==> src/rtl/rgbw_pkg.sv <==
// Shared types and constants for the RGBW frame decoder.
package rgbw_pkg;

    typedef enum logic [1:0] {
        ST_HUNT,
        ST_PAYLOAD,
        ST_MODE,
        ST_CHECK
    } state_t;

    localparam logic [7:0] SYNC_DEFAULT = 8'h55;

    // Default channel order within a frame
    localparam int unsigned CH_LINT      = 0;
    localparam int unsigned CH_COLOR_IDX = 1;
    localparam int unsigned CH_RED       = 2;
    localparam int unsigned CH_GREEN     = 3;
    localparam int unsigned CH_BLUE      = 4;
    localparam int unsigned CH_WHITE     = 5;

endpackage

==> src/rtl/rgbw_rdy_edge.sv <==
// Two-flop synchroniser for the SPI byte-ready strobe plus rising-edge detect.
// All flops hold while clk_half is high.
module rgbw_rdy_edge (
    input  logic clk,
    input  logic reset,
    input  logic clk_half,
    input  logic rdy,
    output logic byte_ev
);

    logic sync1;
    logic sync2;
    logic prev;

    // Synchronise rdy and keep one delayed copy for edge detection
    always_ff @(posedge clk) begin
        if (reset) begin
            sync1 <= 1'b0;
            sync2 <= 1'b0;
            prev  <= 1'b0;
        end else if (!clk_half) begin
            sync1 <= rdy;
            sync2 <= sync1;
            prev  <= sync2;
        end
    end

    // Stays high across held cycles, so the event is consumed on the next enabled edge
    assign byte_ev = sync2 & ~prev;

endmodule

==> src/rtl/rgbw_frame_decoder.sv <==
// Frame decoder: hunts for a sync byte, collects NUM_CH channels and a mode byte,
// optionally verifies an XOR checksum, and commits all channels atomically.
module rgbw_frame_decoder
    import rgbw_pkg::*;
#(
    parameter int unsigned       NUM_CH      = 6,
    parameter int unsigned       DATA_W      = 8,
    parameter logic [DATA_W-1:0] SYNC_BYTE   = DATA_W'(SYNC_DEFAULT),
    parameter bit                CHK_EN      = 1'b1,
    parameter int unsigned       TIMEOUT_CYC = 4096
) (
    input  logic                     clk,
    input  logic                     reset,
    input  logic                     clk_half,
    input  logic [DATA_W-1:0]        buffRx_spi,
    input  logic                     rdy,
    output logic [NUM_CH*DATA_W-1:0] ch_out,
    output logic [DATA_W-1:0]        mode_out,
    output logic                     frame_ok,
    output logic                     frame_err,
    output logic                     busy
);

    localparam int unsigned IW = (NUM_CH > 1) ? $clog2(NUM_CH) : 1;
    localparam int unsigned CW = (TIMEOUT_CYC == 0) ? 1 : $clog2(TIMEOUT_CYC + 1);
    localparam logic [IW-1:0] IDX_LAST = IW'(NUM_CH - 1);
    localparam logic [CW-1:0] TO_LAST  = (TIMEOUT_CYC == 0) ? '0 : CW'(TIMEOUT_CYC - 1);
    localparam logic [CW-1:0] CNT_MAX  = '1;

    state_t            state;
    logic [IW-1:0]     idx;
    logic [DATA_W-1:0] chk;
    logic [CW-1:0]     cnt;
    logic [DATA_W-1:0] shadow [NUM_CH];
    logic [DATA_W-1:0] shadow_mode;
    logic              byte_ev;

    rgbw_rdy_edge u_rdy_edge (
        .clk      (clk),
        .reset    (reset),
        .clk_half (clk_half),
        .rdy      (rdy),
        .byte_ev  (byte_ev)
    );

    // Frame FSM, shadow capture, commit and inter-byte timeout
    always_ff @(posedge clk) begin
        if (reset) begin
            state       <= ST_HUNT;
            idx         <= '0;
            chk         <= '0;
            cnt         <= '0;
            shadow_mode <= '0;
            for (int k = 0; k < NUM_CH; k++) shadow[k] <= '0;
            ch_out      <= '0;
            mode_out    <= '0;
            frame_ok    <= 1'b0;
            frame_err   <= 1'b0;
            busy        <= 1'b0;
        end else if (clk_half) begin
            frame_ok  <= 1'b0;
            frame_err <= 1'b0;
        end else begin
            frame_ok  <= 1'b0;
            frame_err <= 1'b0;
            if (byte_ev) begin
                // A byte arriving on the expiry cycle wins over the timeout
                cnt <= '0;
                case (state)
                    ST_HUNT: begin
                        if (buffRx_spi == SYNC_BYTE) begin
                            state <= ST_PAYLOAD;
                            idx   <= '0;
                            chk   <= '0;
                            busy  <= 1'b1;
                        end
                    end
                    ST_PAYLOAD: begin
                        shadow[idx] <= buffRx_spi;
                        chk         <= chk ^ buffRx_spi;
                        if (idx == IDX_LAST) state <= ST_MODE;
                        else                 idx   <= idx + 1'b1;
                    end
                    ST_MODE: begin
                        shadow_mode <= buffRx_spi;
                        chk         <= chk ^ buffRx_spi;
                        if (CHK_EN) begin
                            state <= ST_CHECK;
                        end else begin
                            for (int k = 0; k < NUM_CH; k++) ch_out[k*DATA_W +: DATA_W] <= shadow[k];
                            mode_out <= buffRx_spi;
                            frame_ok <= 1'b1;
                            state    <= ST_HUNT;
                            busy     <= 1'b0;
                        end
                    end
                    ST_CHECK: begin
                        if (buffRx_spi == chk) begin
                            for (int k = 0; k < NUM_CH; k++) ch_out[k*DATA_W +: DATA_W] <= shadow[k];
                            mode_out <= shadow_mode;
                            frame_ok <= 1'b1;
                        end else begin
                            frame_err <= 1'b1;
                        end
                        state <= ST_HUNT;
                        busy  <= 1'b0;
                    end
                    default: begin
                        state <= ST_HUNT;
                        busy  <= 1'b0;
                    end
                endcase
            end else if (state != ST_HUNT) begin
                if ((TIMEOUT_CYC != 0) && (cnt == TO_LAST)) begin
                    frame_err <= 1'b1;
                    state     <= ST_HUNT;
                    busy      <= 1'b0;
                    cnt       <= '0;
                end else if (cnt != CNT_MAX) begin
                    cnt <= cnt + 1'b1;
                end
            end else begin
                cnt <= '0;
            end
        end
    end

endmodule
==> config.mk <==
export PLATFORM = ihp-sg13g2
export DESIGN_NAME = rgbw_frame_decoder
export DESIGN_NICKNAME = d
export VERILOG_FILES = /design/src/rtl/rgbw_pkg.sv /design/src/rtl/rgbw_rdy_edge.sv /design/src/rtl/rgbw_frame_decoder.sv
export SDC_FILE = /design/constraint.sdc
export NUM_CORES = 1
export LEC_CHECK = 0
export ABC_AREA = 1
export BUFFER_PORTS_ARGS = -buffer_cell sg13g2_buf_4
export CORE_UTILIZATION = 45
export DETAILED_ROUTE_END_ITERATION = 8
export MAX_ROUTING_LAYER = Metal4
export PLACE_DENSITY = 0.66
export SLEW_MARGIN = 30
export SYNTH_ARGS = -nofsm -noshare
export SYNTH_HDL_FRONTEND = slang
export SYNTH_SLANG_ARGS = --single-unit
export TNS_END_PERCENT = 20
==> constraint.sdc <==
create_clock -name clk -period 1.5 [get_ports clk]
set_input_delay 0.075 -clock clk [delete_from_list [all_inputs] [get_ports clk]]
set_output_delay 0.075 -clock clk [all_outputs]
set_load 0.02 [all_outputs]
==> results_dict.tcl, run 1 <==
set metrics [dict create \
    run_status "finished with violations" \
    failed_checks "max-fanout violations, negative setup slack" \
    intPower_w 0.00852 \
    drc_errors 0 \
    antenna_cells 0 \
    synth_comb_area_leader "compound AO/OA/AOI/OAI gates" \
    layout_common_cells "144 x tiehi, 142 x dfrbpq_1, 131 x inv_1" \
    clkPwrFrac_pct 45.3 \
    die_x_um 195 \
    metal2Wirelength_um 11100 \
    yosys-mux-area-fraction_pct 0 \
    syn_inst 701 \
    dr_wl_metal4_um 603 \
    grt-ovfl-total 0 \
    layout_commonest_cell "tiehi" \
    clk_latency_ns 0.38 \
    wl_per_cell_um 20.4 \
    ys_types 26 \
    period_minus_slack_ns 1.53 \
    die_h_um 195 \
    via_per_inst 5.17 \
    synthesis.area_um2 11600 \
    htreeDepth 5 \
    min_period_over_period_pct 102 \
    post-place-ws_ns 0.0583 \
    fin_cells 1032 \
    swShare_pct 15.7 \
    fmax_mhz 653 \
    vias 5331 \
    ys_warn_count 1 \
    grt_antenna_before_repair 0 \
    ys_ff_latch 144 \
    synth-compound-area-share_pct 18.1 \
    area_delta_synth_final_pct 36.3 \
    arrival_ns 1.78 \
    drtPass1Iterations 4 \
    synth-simple-area-share_pct 11.6 \
    port_buffers 70 \
    maxCapViolCount 0 \
    core_area_um2 25400 \
    power_density_nw_per_um2 641 \
    wirelength_um 21000 \
    clockRootBuffer "buf_8" \
    rsz0062_at_grt "yes" \
    whs_ns 0.0349 \
    first_iter_violations 204 \
    synth.avg_cell_area_um2 16.5 \
    finalWorstSetupSlack_ns -0.0315 \
    worstSetupStartpointType "register" \
    cp.required_ns 1.75 \
    netSwitchingPower_w 0.00159 \
    setup_viol 1 \
    fin_tns_setup_ns -0.0315 \
    gp_congestion 0.637 \
    num_io_pins 71 \
    worstMarginPinSlew_ns 0.427 \
    synth-xor-area-share_pct 1.00 \
    grt_max_degree 17 \
    pwr-share-seq_pct 52.0 \
    dp.cells 941 \
    path_clk_slew_ns 0.03 \
    clockBufferDepth 3 \
    metal3_length_um 9260 \
    cts_tree "done" \
    fin_worst_skew_ns 0.0194 \
    layout-drive-gt1-share_pct 15.2 \
    ant_nets 0 \
    grt.total_usage_pct 10.4 \
    p_comb_share_pct 2.7 \
    critPathKind "register to register" \
    finalHoldViolations 0 \
    end_kind "register" \
    rows 42 \
    die_area_um2 38200 \
    synth_seq_area_share_pct 61.0 \
    dpl.hpwl_um 15300 \
    leakagePower_nw 699 \
    final_util_pct 62.1 \
    slew_viol_final 0 \
    taps 0 \
    grt_pass1_wl_um 33900 \
    drv_fanout 1 \
    hp-class "primary input to register" \
    clock_sinks 144 \
    vdd_drop_max_v 0.00446 \
    relSlewSlack_pct 83.0 \
    start_util_pct 45.6 \
    fin_nets 1030 \
    cts-buffers-inserted 49 \
    crit_fanout 5 \
    grt_pass1_vias 5563 \
]
-- timing repair --
item / in CTS / in global routing
setup endpoints to repair: 0 / 43
hold buffers: 9 / 0
resized for setup: 0 / 23
endpoints found under the hold margin: 14 / 0
setup buffers: 0 / 17
-- synth_stat cells (all sizes together) --
master / instances / area [um2]
a21oi: 108 / 980
and2: 1 / 9.07
and3: 1 / 12.7
buf: 34 / 310
dfrbpq: 144 / 7050
inv: 118 / 644
nand2: 70 / 512
nand3: 7 / 63.5
nand3b: 4 / 50.8
nand4: 7 / 76.2
nor2: 52 / 381
nor2b: 2 / 18.1
nor3: 19 / 194
nor4: 2 / 21.8
o21ai: 123 / 1120
tiehi: 1 / 7.26
xnor2: 5 / 72.6
xor2: 3 / 43.5
-- cells by family (layout without fill, tap and decap cells) --
family,Yosys count,in the layout
flops,144,144
buf+inv,152,340
compound gates,231,231
xor+xnor,8,8
other cells,1,144
simple gates,165,165
-- power by group through the flow --
stage               registers (W)  clock network (W)  logic [W]
floorplan                 0.00529                  0   0.000171
global placement          0.00530                  0   0.000245
detailed placement        0.00530                  0   0.000246
CTS                       0.00525            0.00463   0.000262
global route              0.00526            0.00483   0.000317
finish                    0.00526            0.00458   0.000277
-- critical path: stages, from the launching register on --
cell and delay (ns):
dfrbpq_2 0.19, nand3_1 0.13, buf_1 0.10, buf_1 0.07
buf_1 0.07, buf_1 0.07, buf_1 0.07, buf_1 0.07
buf_1 0.07, buf_1 0.07, buf_1 0.07, buf_1 0.08
nor2_2 0.08, nor2_1 0.06, nor3_2 0.07, o21ai_1 0.07
a21oi_1 0.06
-- metrics by stage --
stage	total power (W)	instance area (um2)
global placement	0.00554	13800
global route	0.0104	15800
CTS	0.0101	15500
detailed placement	0.00554	13800
floorplan	0.00546	12600
finish	0.0101	15800
-- final timing paths --
kind | start | endpoint | slack (ns) | cells past startpoint
max | cnt[0] | cnt[4] | -0.03 | 16
min | reset | frame_err | 0.03 | 4
max reg2reg | cnt[0] | cnt[4] | -0.03 | 16
min reg2reg | ch_out[2] | ch_out[2] | 0.29 | 2
-- area by class of cell --
type | count | area [um2]
Fill cell | 1327 | 9610
Sequential cell | 144 | 7060
Multi-Input combinational cell | 404 | 3620
Timing Repair Buffer | 157 | 1810
Clock buffer | 49 | 1500
Tie cell | 144 | 1050
Inverter | 118 | 651
Clock inverter | 16 | 87.1
-- registers in the layout, summed over array words and instances (netlist names) --
| signal | flops |
|---|---|
| u_rdy_edge.prev | 1 |
| shadow | 48 |
| u_rdy_edge.sync1 | 1 |
| frame_ok | 1 |
| state | 2 |
| u_rdy_edge.sync2 | 1 |
| busy | 1 |
| chk | 8 |
| shadow_mode | 8 |
| mode_out | 8 |
| cnt | 13 |
| idx | 3 |
| ch_out | 48 |
| frame_err | 1 |
-- layer usage --
metal	track usage [%]	up-vias	share of wire, %
Metal2	18.4	2330	53
Metal1	-	2910	-
Metal5	-	-	0
Metal4	0.151	0	2.9
Metal3	12.1	91	44
Note: power is estimated with default switching activity, not from simulation.
==> run 2: changes to the inputs <==
--- a/config.mk
+++ b/config.mk
@@ -9,6 +9,7 @@
 export BUFFER_PORTS_ARGS = -buffer_cell sg13g2_buf_4
 export CORE_UTILIZATION = 45
 export DETAILED_ROUTE_END_ITERATION = 8
+export GPL_TIMING_DRIVEN = 0
 export MAX_ROUTING_LAYER = Metal4
 export PLACE_DENSITY = 0.66
 export SLEW_MARGIN = 30
==> run 2 against run 1 <==
  * The run still ends with max-fanout violations, negative setup slack unresolved
  * Power increased by 0.48%
  * Utilization increased by 1.5 points
  * Worst hold slack improved by 0.015 ns
  * Non-clock buffer count increased by 5
  * Maximum frequency increased by 1.1%
  * Final cell count increased by 0.48%
  * Register-to-register slack improved by 0.02 ns
  * Sequential share of layout area decreased by 0.99 points
  * Critical path type unchanged
  * Highest routed layer unchanged
==> results_dict.tcl, run 2 (synthesis results as in run 1) <==
set metrics [dict create \
    wl_per_cell_um 23.5 \
    ant_nets 0 \
    pwr-share-seq_pct 51.8 \
    layout_common_cells "144 x tiehi, 137 x dfrbpq_1, 129 x inv_1" \
    grt_pass1_vias 5704 \
    gp_congestion 0.609 \
    vdd_drop_max_v 0.00531 \
    port_buffers 68 \
    wirelength_um 24400 \
    r2r-end "ch_out[34]" \
    clockRootBuffer "buf_8" \
    first_iter_violations 276 \
    fmax_mhz 660 \
    drtPass1Iterations 4 \
    metal4_usage_pct 0.0116 \
    cts-buffers-inserted 49 \
    htreeDepth 5 \
    failed_checks "max-fanout violations, negative setup slack" \
    metal2Wirelength_um 13200 \
    power_density_nw_per_um2 629 \
    netSwitchingPower_w 0.00162 \
    via_per_inst 5.36 \
    maxCapViolCount 0 \
    hp-start "buffRx_spi[5]" \
    dpl.hpwl_um 17500 \
    cp.required_ns 1.74 \
    num_io_pins 71 \
    critPathKind "register to register" \
    vias 5555 \
    setup_viol 1 \
    dr_wl_metal4_um 865 \
    clkPwrFrac_pct 45.1 \
    core_area_um2 25400 \
    cts_tree "done" \
    worst-path-buf-inv 6 \
    use_metal3_pct 12.8 \
    layout-drive-gt1-share_pct 18.1 \
    path_cells "xnor2_1 > inv_1 > nor3_2 > nand4_1 > buf_2 > buf_8 > buf_16 > buf_16 > buf_16 > o21ai_1 > a21oi_1" \
    start_util_pct 45.6 \
    finalWorstSetupSlack_ns -0.0152 \
    area_delta_synth_final_pct 39.6 \
    rsz0062_at_grt "yes" \
    clock_sinks 144 \
    drc_errors 0 \
    r2r_slack_ns -0.02 \
    die_h_um 195 \
    relSlewSlack_pct 82.7 \
    min_path_cells 3 \
    drv_fanout 1 \
    intPower_w 0.00854 \
    grt_pass1_wl_um 37700 \
    worstMarginPinSlew_ns 0.434 \
    crit_path_top_delay_cell "dfrbpq_2" \
    reg2reg_from "chk[2]" \
    swShare_pct 16.0 \
    critPathMaxStageDelay_ns 0.19 \
    fin_cells 1037 \
    grt-ovfl-total 0 \
    fin_tns_setup_ns -0.0152 \
    hold_path_end "shadow[0][5]" \
    grt_antenna_before_repair 0 \
    period_minus_slack_ns 1.52 \
    hp-class "primary input to register" \
    grt-busiest-layer "Metal2" \
    whs_ns 0.0498 \
    leakagePower_nw 687 \
    post-place-ws_ns -0.579 \
    reg_top3 "ch_out x48, shadow x48, cnt x13" \
    die_x_um 195 \
    fin_worst_skew_ns 0.00536 \
    metal2_usage_pct 22.5 \
    metal3_length_um 10400 \
    cp_common_cell "buf_16" \
    grt.total_usage_pct 11.9 \
    crit_fanout 8 \
    layout_commonest_cell "tiehi" \
    crit_family "buffers and inverters" \
    clockBufferDepth 3 \
    grt_max_degree 17 \
    antenna_cells 0 \
    slew_viol_final 0 \
    end_kind "register" \
    dp.cells 943 \
    min_period_over_period_pct 101 \
    fin_nets 1035 \
    taps 0 \
    arrival_ns 1.76 \
    rows 42 \
    run_status "finished with violations" \
    finalHoldViolations 0 \
    die_area_um2 38200 \
    worstSetupStartpointType "register" \
    r2r_cells 11 \
    clk_latency_ns 0.37 \
    p_comb_share_pct 3.1 \
    path_clk_slew_ns 0.03 \
]
[run 2: changes by cell type in the layout (fill, tap and decap cells not counted), moves of 4 or more]
| cell | change |
|---|---|
| nor2_1 | -4 |
| dfrbpq_1 | -5 |
| buf_1 | -10 |
| nand2_1 | -4 |
| nor2_2 | +4 |
| buf_8 | +4 |
| nand2_2 | +4 |
| dfrbpq_2 | +5 |
| buf_16 | +5 |
[run 2: worst max-delay path by stage]
stage,startpoint,endpoint,cells past startpoint
floorplan,cnt[0],cnt[10],10
global placement,u_rdy_edge.prev,ch_out[34],9
detailed placement,cnt[0],cnt[7],12
CTS,cnt[0],busy,12
global route,chk[1],ch_out[34],11
finish,chk[2],ch_out[34],11
[run 2: power by group through the flow]
stage	sequential, W	combinational (W)	clock, W
after floorplan	0.00529	0.000171	0
after global placement	0.00530	0.000255	0
after detailed placement	0.00530	0.000268	0
after CTS	0.00526	0.000295	0.00463
after global routing	0.00526	0.000356	0.00481
final	0.00526	0.000317	0.00458
[run 2: repair_timing]
item / in CTS / in global routing
endpoints found under the setup margin: 80 / 115
endpoints found under the hold margin: 11 / 0
resized for setup: 40 / 47
setup buffers: 13 / 9
pin swaps: 8 / 16
hold buffers: 10 / 0
[run 2: cell type report]
type / instances / area (um2)
Fill cell: 1296 / 9230
Buffer: 32 / 372
Clock inverter: 16 / 87.1
Inverter: 118 / 655
Tie cell: 144 / 1050
Sequential cell: 144 / 7070
Multi-Input combinational cell: 404 / 3660
Clock buffer: 49 / 1500
Timing Repair Buffer: 130 / 1760
[run 2: stage by stage]
step,power [W],cell area (um2),utilization (%)
2_1_floorplan,0.00546,12600,-
3_3_place_gp,0.00555,13600,53.6
3_5_place_dp,0.00556,13800,54.4
4_1_cts,0.0102,15900,62.5
5_1_grt,0.0104,16200,63.6
6_report,0.0102,16200,63.6
[run 2: tightest hold or removal path, stage by stage]
cell and delay [ns]:
buf_4 0.07, inv_1 0.14, o21ai_1 0.10
[run 2: per-layer routing]
metal	part of all wire [%]	up-vias
Metal4	3.5	0
Metal5	0	-
Metal3	42	135
Metal1	-	2922
Metal2	54	2498
